**src/rtl/delta_pkg.sv**
```systemverilog
// Shared definitions for the delta-frame filter: mode bit positions and default sample width.
package delta_pkg;

  localparam int MODE_AVG_BIT        = 0;
  localparam int MODE_HYST_BIT       = 1;
  localparam int DEFAULT_COLOR_WIDTH = 10;

endpackage

```
**src/rtl/delta_avg_window.sv**
```systemverilog
// Power-of-two moving-average window: circular buffer of recent differences plus a running sum.
module delta_avg_window #(
  parameter int COLOR_WIDTH         = 10,
  parameter int FILTER_LENGTH       = 16,
  parameter int CLOG2_FILTER_LENGTH = 4
) (
  input  logic                   clk,
  input  logic                   reset,
  input  logic                   clear,
  input  logic                   wr_en,
  input  logic [COLOR_WIDTH-1:0] diff,
  output logic [COLOR_WIDTH-1:0] avg
);

  localparam int SUM_WIDTH = COLOR_WIDTH + CLOG2_FILTER_LENGTH;
  localparam logic [CLOG2_FILTER_LENGTH-1:0] LAST_SLOT = CLOG2_FILTER_LENGTH'(FILTER_LENGTH - 1);

  logic [COLOR_WIDTH-1:0]         window [FILTER_LENGTH];
  logic [CLOG2_FILTER_LENGTH-1:0] wr_ptr;
  logic [SUM_WIDTH-1:0]           sum;

  // The slot being overwritten is subtracted as the new sample is added, so the sum
  // always equals the total of the buffer; empty slots are zero and dilute the average.
  always_ff @(posedge clk) begin
    if (reset || clear) begin
      for (int i = 0; i < FILTER_LENGTH; i++) begin
        window[i] <= '0;
      end
      wr_ptr <= '0;
      sum    <= '0;
    end else if (wr_en) begin
      sum            <= sum + SUM_WIDTH'(diff) - SUM_WIDTH'(window[wr_ptr]);
      window[wr_ptr] <= diff;
      wr_ptr         <= (wr_ptr == LAST_SLOT) ? '0 : wr_ptr + 1'b1;
    end
  end

  assign avg = sum[SUM_WIDTH-1:CLOG2_FILTER_LENGTH];

endmodule

```
**src/rtl/delta_frame_filter.sv**
```systemverilog
// Absolute frame difference, optional moving average, then single-threshold or hysteresis
// binarisation; three-stage valid pipeline flushed by blanking or reset.
module delta_frame_filter
  import delta_pkg::*;
#(
  parameter int COLOR_WIDTH         = DEFAULT_COLOR_WIDTH,
  parameter int FILTER_LENGTH       = 16,
  parameter int CLOG2_FILTER_LENGTH = 4
) (
  input  logic                   clk,
  input  logic                   reset,
  input  logic                   in_valid,
  input  logic                   is_not_blank,
  input  logic [1:0]             mode,
  input  logic [COLOR_WIDTH-1:0] threshold_hi,
  input  logic [COLOR_WIDTH-1:0] threshold_lo,
  input  logic [COLOR_WIDTH-1:0] base_frame,
  input  logic [COLOR_WIDTH-1:0] curr_frame,
  output logic                   out_valid,
  output logic [COLOR_WIDTH-1:0] delta_frame,
  output logic [COLOR_WIDTH-1:0] avg_out
);

  logic                   flush;
  logic                   accept;
  logic                   v1;
  logic                   v2;
  logic                   det;
  logic [COLOR_WIDTH-1:0] diff;
  logic [COLOR_WIDTH-1:0] diff_d;
  logic [COLOR_WIDTH-1:0] avg;
  logic [COLOR_WIDTH-1:0] comp;

  assign flush  = reset || !is_not_blank;
  assign accept = in_valid && is_not_blank;

  always_ff @(posedge clk) begin
    if (flush) begin
      v1   <= 1'b0;
      diff <= '0;
    end else begin
      v1 <= accept;
      if (accept) begin
        diff <= (curr_frame >= base_frame) ? curr_frame - base_frame
                                           : base_frame - curr_frame;
      end
    end
  end

  delta_avg_window #(
    .COLOR_WIDTH         (COLOR_WIDTH),
    .FILTER_LENGTH       (FILTER_LENGTH),
    .CLOG2_FILTER_LENGTH (CLOG2_FILTER_LENGTH)
  ) u_window (
    .clk   (clk),
    .reset (reset),
    .clear (!is_not_blank),
    .wr_en (v1),
    .diff  (diff),
    .avg   (avg)
  );

  always_ff @(posedge clk) begin
    if (flush) begin
      v2     <= 1'b0;
      diff_d <= '0;
    end else begin
      v2 <= v1;
      if (v1) begin
        diff_d <= diff;
      end
    end
  end

  assign comp = mode[MODE_AVG_BIT] ? avg : diff_d;

  // In hysteresis mode the set test wins when the thresholds are inverted.
  always_ff @(posedge clk) begin
    if (flush) begin
      out_valid <= 1'b0;
      det       <= 1'b0;
    end else begin
      out_valid <= v2;
      if (v2) begin
        if (!mode[MODE_HYST_BIT]) begin
          det <= (comp > threshold_hi);
        end else if (comp > threshold_hi) begin
          det <= 1'b1;
        end else if (comp < threshold_lo) begin
          det <= 1'b0;
        end
      end
    end
  end

  assign delta_frame = {COLOR_WIDTH{det}};
  assign avg_out     = avg;

endmodule
```
**config.mk**
```make
export PLATFORM = asap7
export DESIGN_NAME = delta_frame_filter
export DESIGN_NICKNAME = d
export VERILOG_FILES = /design/src/rtl/delta_pkg.sv /design/src/rtl/delta_avg_window.sv /design/src/rtl/delta_frame_filter.sv
export SDC_FILE = /design/constraint.sdc
export NUM_CORES = 1
export LEC_CHECK = 0
export BUFFER_PORTS_ARGS = -buffer_cell BUFx2_ASAP7_75t_R
export CELL_PAD_IN_SITES_DETAIL_PLACEMENT = 1
export CELL_PAD_IN_SITES_GLOBAL_PLACEMENT = 2
export CORE_MARGIN = 1.5
export CORE_UTILIZATION = 44
export CORNER = TC
export DETAILED_ROUTE_END_ITERATION = 8
export PLACE_DENSITY = 0.89
export RECOVER_POWER = 100
export SLEW_MARGIN = 20
export SYNTH_ARGS = -nofsm -noshare
export SYNTH_HDL_FRONTEND = slang
export SYNTH_SLANG_ARGS = --single-unit
```
**constraint.sdc**
```tcl
# times in ps, capacitances in fF
create_clock -name clk -period 1614 [get_ports clk]
set_input_delay 242.1 -clock clk [delete_from_list [all_inputs] [get_ports clk]]
set_output_delay 242.1 -clock clk [all_outputs]
set_load 10 [all_outputs]
```
==> results of run 1 <==
==> flip-flops by register name (all words and copies together) (netlist names), named ones only <==
register,count
u_window.window,160
u_window.sum,14
diff,10
diff_d,10
u_window.wr_ptr,4
det,1
out_valid,1
v1,1
v2,1
==> worst paths after layout <==
path | from | endpoint | cells past startpoint
max | flip-flop | u_window.sum[12]$_SDFFE_PP0P_ | 19
min | u_window.window[15][6]$_SDFFCE_PN0P_ | u_window.window[15][6]$_SDFFCE_PN0P_ | 1
max reg2reg | flip-flop | u_window.sum[12]$_SDFFE_PP0P_ | 19
min reg2reg | u_window.window[15][6]$_SDFFCE_PN0P_ | u_window.window[15][6]$_SDFFCE_PN0P_ | 1
==> kinds of logic (layout without fill, tap and decap cells) <==
group / after synthesis / in the layout
AND/OR/NAND/NOR: 426 / 426
adder cells (fa/ha/maj): 34 / 34
XOR/XNOR: 44 / 44
AO/OA/AOI/OAI: 410 / 410
flip-flops: 206 / 206
buffers and inverters: 240 / 251
==> cells in the final DEF, fill, tap and decap left out, types with 2 or more instances in the layout <==
| cell | netlist | routed |
|---|---|---|
| DFFHQNx1 | 206 | 204 |
| OR3x1 | 159 | 159 |
| OAI21x1 | 145 | 145 |
| INVx1 | 124 | 124 |
| NAND2x1 | 109 | 109 |
| OA211x2 | 88 | 88 |
| AO21x1 | 86 | 86 |
| BUFx2 | 115 | 82 |
| AND3x1 | 53 | 53 |
| AND2x2 | 53 | 53 |
| OA21x2 | 44 | 44 |
| XNOR2x2 | 25 | 25 |
| BUFx8 | 1 | 24 |
| OR2x2 | 23 | 23 |
| MAJx2 | 18 | 18 |
| XOR2x2 | 16 | 16 |
| NOR2x1 | 12 | 12 |
| BUFx3 | 0 | 12 |
| OAI22x1 | 10 | 10 |
| FAx1 | 10 | 10 |
| OR4x1 | 6 | 6 |
| MAJx3 | 6 | 6 |
| AOI21x1 | 6 | 6 |
| AO22x1 | 5 | 5 |
| AND4x1 | 5 | 5 |
| AO32x1 | 5 | 5 |
| BUFx4f | 0 | 5 |
| AO31x2 | 4 | 4 |
| OR5x1 | 4 | 4 |
| OA22x2 | 4 | 4 |
| AO221x1 | 3 | 3 |
| XNOR2x1 | 3 | 3 |
| AOI211x1 | 3 | 3 |
| BUFx4 | 0 | 3 |
| OA31x2 | 2 | 2 |
| DFFHQNx2 | 0 | 2 |
==> metal layers <==
layer / wire (um) / vias to the layer above / track usage (%)
M1: - / 4648 / -
M2: 1682 / 7100 / 23.25
M4: 342 / 112 / 1.488
M5: 141 / 0 / 2.142
M6: 0 / 0 / 0
M7: 0 / - / 0
M3: 2049 / 595 / 19.65
==> synthesized netlist by cell type (12+ instances only) <==
cell	number	area, um2
OAI21x1	145	16.91
DFFHQNx1	206	60.07
BUFx2	115	8.384
AND2x2	53	4.636
OR2x2	23	2.012
XNOR2x2	25	4.010
OA21x2	44	4.491
INVx1	124	5.424
MAJx2	18	2.362
AO21x1	86	7.523
OR3x1	159	13.91
AND3x1	53	4.636
OA211x2	88	10.26
XOR2x2	16	2.566
NOR2x1	12	1.050
NAND2x1	109	9.535
==> layout make-up <==
| class | count | area, um2 | area share (%) |
|---|---|---|---|
| clock buffer | 44 | 6.094 | 3.415 |
| inverter | 124 | 5.424 | 3.039 |
| multi-input combinational | 914 | 96.40 | 54.02 |
| sequential | 206 | 60.10 | 33.68 |
| tap | 144 | 4.199 | 2.353 |
| timing repair buffer | 83 | 6.226 | 3.489 |
==> metrics by stage <==
stage	util [%]	hold slack, ps	instance area (um2)	setup slack, ps	instances
2_1_floorplan	-	50.92	170.5	873.6	1360
3_3_place_gp	45.10	52.65	172.3	735.3	1469
3_5_place_dp	45.10	52.75	172.3	723.5	1469
4_1_cts	46.70	53.17	178.4	725.0	1513
5_1_grt	46.70	54.15	178.4	517.6	1515
6_report	46.70	53.27	178.4	560.1	1515
==> worst max-delay path: cells and delay by family (launching register included) <==
family          cells  cell delay [ps]
compound gates      5              160
xor+xnor            1               28
fa+ha+maj           4              200
buf+inv             2              219
flops               1              212
simple gates        7              198
==> power by group through the flow <==
stage               registers, mW  logic, mW  clock network, mW
detailed placement          0.159     0.0559                  0
finish                      0.154     0.0562              0.123
floorplan                   0.159     0.0488                  0
global route                0.154     0.0587              0.130
global placement            0.159     0.0555                  0
CTS                         0.154     0.0561              0.124
==> reports/qor.yml, run 1 <==
outcome:
  outcome: "finished with violations"
  failed_checks: "max-slew violations"
synth:
  synth_compound_area_share_pct: 27.21
  synth_comb_area_leader: "compound AO/OA/AOI/OAI gates"
  synthDistinctLibCells: 39
  ys_ff_latch: 206
  synth-xor-area-share_pct: 4.166
  synth_fa_ha_area_share_pct: 3.096
  synthCells: 1360
  synth_ff_type: "DFFHQNx1"
  synth_seq_area_share_pct: 35.24
  avgSynthCellArea_um2: 0.1253
  netlist_area_um2: 170.5
  yosys_warnings: 1
  syn_nets: 1416
  async_flop_share_pct: 0
  synth_simple_gate_area_share_pct: 22.09
clock_network:
  clkTransAtPathRegs_ps: 16
  cts_setup_buffers: 0
  cts_hold_buffers: 0
  clk-insertion-delay-late_ps: 101
  clkSinkCount: 206
  cts_resized: 0
  htree_levels: 1
  clock_path_buffers: 3
  cts_buffers: 26
  cts_tree: "built"
  root_buffer: "BUFx4"
floorplan:
  core_um2: 382.1
  start_util_pct: 44.61
  fp.dieH_um: 22.68
  design.die.area_um2: 514.5
  dieWidth_um: 22.68
  io_pins: 67
  rows: 72
drt:
  route.detailed.wl_per_inst_um: 2.783
  drtIter0Drc: 308
  vias: 12460
  via_per_inst: 8.221
  postRouteAntennaNets: 0
  drc: 0
  routed_wl_mm: 4.216
  drt_pre_antenna_iters: 4
timing:
  worstMarginPinSlew_ps: 409.8
  setup_violations: 0
  finalHoldViolCount: 0
  period_minus_slack_ps: 1054
  rsz0062_at_grt: "no"
  fin_skew_ps: 8.961
  slew_viol_final: 128
  setup_tns_ps: 0
  fmax_ghz: 0.9489
  finalCritPeriodShare_pct: 65.30
  slew_headroom_pct: -28.05
setup_path:
  max_stage_delay_ps: 212
  reg2reg_slack_ps: 560
  path_max_fanout: 75
  crit_path_cell_trace: "BUFx2, NAND2x1, OA211x2, OR3x1, AND3x1, AO21x1, FAx1, INVx1, FAx1, MAJx2, AO221x1, AND4x1, OR4x1, MAJx2, OA21x2, OR5x1, OA21x2, XNOR2x2, AND2x2"
  critPathArrivalTime_ps: 1139
  crit_slowest_cell: "DFFHQNx1"
  cp_data_required_time_ps: 1699
  path_class: "flip-flop to flip-flop"
  cp-end-kind: "flip-flop"
  start_kind: "flip-flop"
power:
  peakVddDrop_uv: 637.9
  sequentialPowerShare_pct: 46.3
  swShare_pct: 25.40
  p_leak_nw: 168.4
  switching_power_mw: 0.08460
  p_int_mw: 0.2483
  clkPwrFrac_pct: 36.8
  power_density_nw_per_um2: 1867
  total_power_mw: 0.3331
  pwr-share-comb_pct: 16.9
grt:
  grt_pass1_vias: 11410
  grt_max_degree: 141
  grt_pass1_wl_mm: 6.288
  grtUsageTotal_pct: 9.607
  grt-ovfl-total: 0
placed_design:
  portBuffers: 66
  gp_congestion: 0.5847
  hpwl_mm: 2.853
final_layout:
  synthToLayoutAreaGrowth_pct: 4.687
  nNetsFinal: 1411
  fill_cells: 2479
  antennaDiodeCount: 0
  drive_above_1_share_pct: 30.42
min_path:
  hold_path_class: "flip-flop to flip-flop"
flow_run:
  max_cap_violations: 0
Note: power is estimated with default switching activity, not from simulation.
==> inputs of run 2 (changes only) <==
- ABC_AREA: unset -> 1
- CORE_UTILIZATION: 44 -> 40
- PLACE_DENSITY: 0.89 -> 0.83
- clock period: 1614 -> 1078 ps (I/O delays scaled with it)
==> run 2 against run 1 <==
Largest cell class unchanged. Area after synthesis decreased by 2.6%. Critical path depth decreased by 2. Power increased by 51%. The flow now finishes without violations.
==> reports/qor.yml, run 2 <==
drt:
  vias: 12380  # was 12460
  m4_length_um: 337  # was 342 um
  drc: 0  # unchanged
  via_per_inst: 8.055  # was 8.221
  route.detailed.wl_per_inst_um: 2.666  # was 2.783 um
  drtIter0Drc: 344  # was 308
  wl_m3_mm: 1.970  # was 2.049 mm
  routed_wl_mm: 4.097  # was 4.216 mm
  drt_pre_antenna_iters: 4  # unchanged
  routedLengthm2_mm: 1.710  # was 1.682 mm
  postRouteAntennaNets: 0  # unchanged
final_layout:
  nNetsFinal: 1425  # was 1411
  largest_register_ffs: 160  # unchanged
  antennaDiodeCount: 0  # unchanged
  final_util_pct: 42.16  # was 46.70%
  design_area_um2: 173.8  # was 178.4 um2
  drive_above_1_share_pct: 28.12  # was 30.42%
  reg_top3: "u_window.window (160), u_window.sum (14)"  # unchanged
  final_cell_mix: "INVx1 (259), DFFHQNx1 (205), AO32x1 (170)"  # was DFFHQNx1 (204), OR3x1 (159), OAI21x1 (145)
  synthToLayoutAreaGrowth_pct: 4.690  # was 4.687%
  final_common_cell: "INVx1"  # was DFFHQNx1
  regMostFlops: "u_window.window"  # unchanged
floorplan:
  io_pins: 67  # unchanged
  dieWidth_um: 23.37  # was 22.68 um
  fp.dieH_um: 23.37  # was 22.68 um
  core_um2: 412.3  # was 382.1 um2
  rows: 75  # was 72
  start_util_pct: 40.27  # was 44.61%
  design.die.area_um2: 546.3  # was 514.5 um2
timing:
  fin_skew_ps: 7.704  # was 8.961 ps
  setup_tns_ps: 0  # unchanged
  period_minus_slack_ps: 865.6  # was 1054 ps
  slew_viol_final: 0  # was 128
  finalHoldViolCount: 0  # unchanged
  slew_headroom_pct: 6.711  # was -28.05%
  setup_violations: 0  # unchanged
  rsz0062_at_grt: "no"  # unchanged
  fin_ws_ps: 212.4  # was 560.1 ps
  worstMarginPinSlew_ps: 298.5  # was 409.8 ps
  finalCritPeriodShare_pct: 80.29  # was 65.30%
  fmax_ghz: 1.155  # was 0.9489 GHz
outcome:
  outcome: "complete, no violations"  # was finished with violations
grt:
  grt-ovfl-total: 0  # unchanged
  grt_pass1_wl_mm: 6.241  # was 6.288 mm
  grt_pass1_vias: 11130  # was 11410
  grt_max_degree: 79  # was 141
  grtUsageTotal_pct: 8.731  # was 9.607%
power:
  power_density_nw_per_um2: 2894  # was 1867 nW/um2
  peakVddDrop_uv: 810.7  # was 637.9 uV
  p_leak_nw: 159.6  # was 168.4 nW
  total_power_mw: 0.5030  # was 0.3331 mW
synth:
  netlist_area_um2: 166.0  # was 170.5 um2
  yosys_warnings: 1  # unchanged
  synthCells: 1373  # was 1360
  synth_seq_area_share_pct: 36.18  # was 35.24%
  synth_ff_type: "DFFHQNx1"  # unchanged
  avgSynthCellArea_um2: 0.1209  # was 0.1253 um2
  synth_top_area_share_pct: 36.18  # was 35.24%
  synth_common_cells: "INVx1 (256), DFFHQNx1 (206), AO32x1 (170)"  # was DFFHQNx1 (206), OR3x1 (159), OAI21x1 (145)
  syn_nets: 1429  # was 1416
  synth.area.top_cells: "DFFHQNx1 (36%), AO32x1 (12%), OA21x2 (8.9%), INVx1 (6.7%), AO21x1 (5.1%)"  # was DFFHQNx1 (35%), OAI21x1 (9.9%), OR3x1 (8.2%), OA211x2 (6.0%), NAND2x1 (5.6%)
  yosysMostFrequentCell: "INVx1"  # was DFFHQNx1
  ys_ff_latch: 206  # unchanged
  synthDistinctLibCells: 39  # unchanged
  synth_top_area_cell: "DFFHQNx1"  # unchanged
  async_flop_share_pct: 0  # unchanged
setup_path:
  crit_buf_inv: 4  # was 2
  crit_path_cell_trace: "INVx1, BUFx2, AO21x1, AO21x1, AND3x1, NOR2x1, AO32x1, FAx1, INVx1, FAx1, AOI211x1, INVx1, AO21x1, NAND2x1, NAND2x1, XOR2x2, OA21x2"  # was BUFx2, NAND2x1, OA211x2, OR3x1, AND3x1, AO21x1, FAx1, INVx1, FAx1, MAJx2, AO221x1, AND4x1, OR4x1, MAJx2, OA21x2, OR5x1, OA21x2, XNOR2x2, AND2x2
  cp_data_required_time_ps: 1161  # was 1699 ps
  critPathArrivalTime_ps: 948  # was 1139 ps
  path_class: "flip-flop to flip-flop"  # unchanged
  max_stage_delay_ps: 170  # was 212 ps
  r2r_cells: 17  # was 19
  start_kind: "flip-flop"  # unchanged
  cp.depth: 17  # was 19
  critPathTopFamily: "buffers and inverters"  # unchanged
  cp-end-kind: "flip-flop"  # unchanged
  path_max_fanout: 41  # was 75
  crit_slowest_cell: "INVx1"  # was DFFHQNx1
min_path:
  hold_path_class: "flip-flop to flip-flop"  # unchanged
  hold_depth: 1  # unchanged
placed_design:
  dp_slack_ps: 364.9  # was 723.5 ps
  placed_area_um2: 167.6  # was 172.3 um2
  hpwl_mm: 2.715  # was 2.853 mm
  portBuffers: 66  # unchanged
  gp_congestion: 0.5660  # was 0.5847
clock_network:
  clkTransAtPathRegs_ps: 16  # about the same
  clkSinkCount: 206  # unchanged
  root_buffer: "BUFx4"  # unchanged
  cts_setup_buffers: 0  # unchanged
  cts_resized: 0  # unchanged
  clock_path_buffers: 3  # unchanged
  htree_levels: 1  # unchanged
  cts_buffers: 25  # was 26
  clk-insertion-delay-late_ps: 100  # was 101 ps
  cts_tree: "built"  # unchanged
  cts_hold_buffers: 0  # unchanged
flow_run:
  max_cap_violations: 0  # unchanged
[run 2: per-stage QoR]
stage	cells	hold slack [ps]
2_1_floorplan	1373	59.53
3_5_place_dp	1491	63.25
6_report	1537	61.81
5_1_grt	1537	64.43
3_3_place_gp	1491	62.50
4_1_cts	1536	63.18
[run 2: final timing paths]
path / from / endpoint / slack [ps]
max: flip-flop / u_window.sum[10]$_SDFFE_PP0P_ / 212
max reg2reg: flip-flop / u_window.sum[10]$_SDFFE_PP0P_ / 212
min: v2$_SDFF_PP0_ / out_valid$_SDFF_PP0_ / 62
min reg2reg: v2$_SDFF_PP0_ / out_valid$_SDFF_PP0_ / 62
[run 2: area by class of cell]
class	count	area [um2]
fillers	2586	238.4
multi-input cells	789	85.23
flip-flops and latches	206	60.08
inverters	268	11.91
clock buffers	43	6.211
repair buffers	79	5.847
well taps	150	4.374
clock inverters	2	0.1458
[run 2: layer usage]
metal  part of all wire (%)  track usage (%)
M7                        0                0
M6                        0                0
M5                      2.0            1.345
M4                      8.2            1.523
M3                       48            17.51
M2                       42            21.94
[run 2: power breakdown]
group	internal [mW]	switching [mW]	leakage, nW	total (mW)
combinational	0.0368	0.0468	106	0.0837
sequential	0.229	0.00194	45.2	0.231
clock	0.106	0.0829	8.25	0.189
total	0.371	0.132	160	0.503
[run 2: kinds of logic after synthesis]
kind of cell / synth area share (%)
compound gates: 33.56
buf+inv: 12.44
simple gates: 12.81
flops: 36.18
xor+xnor: 3.530
fa+ha+maj: 1.467
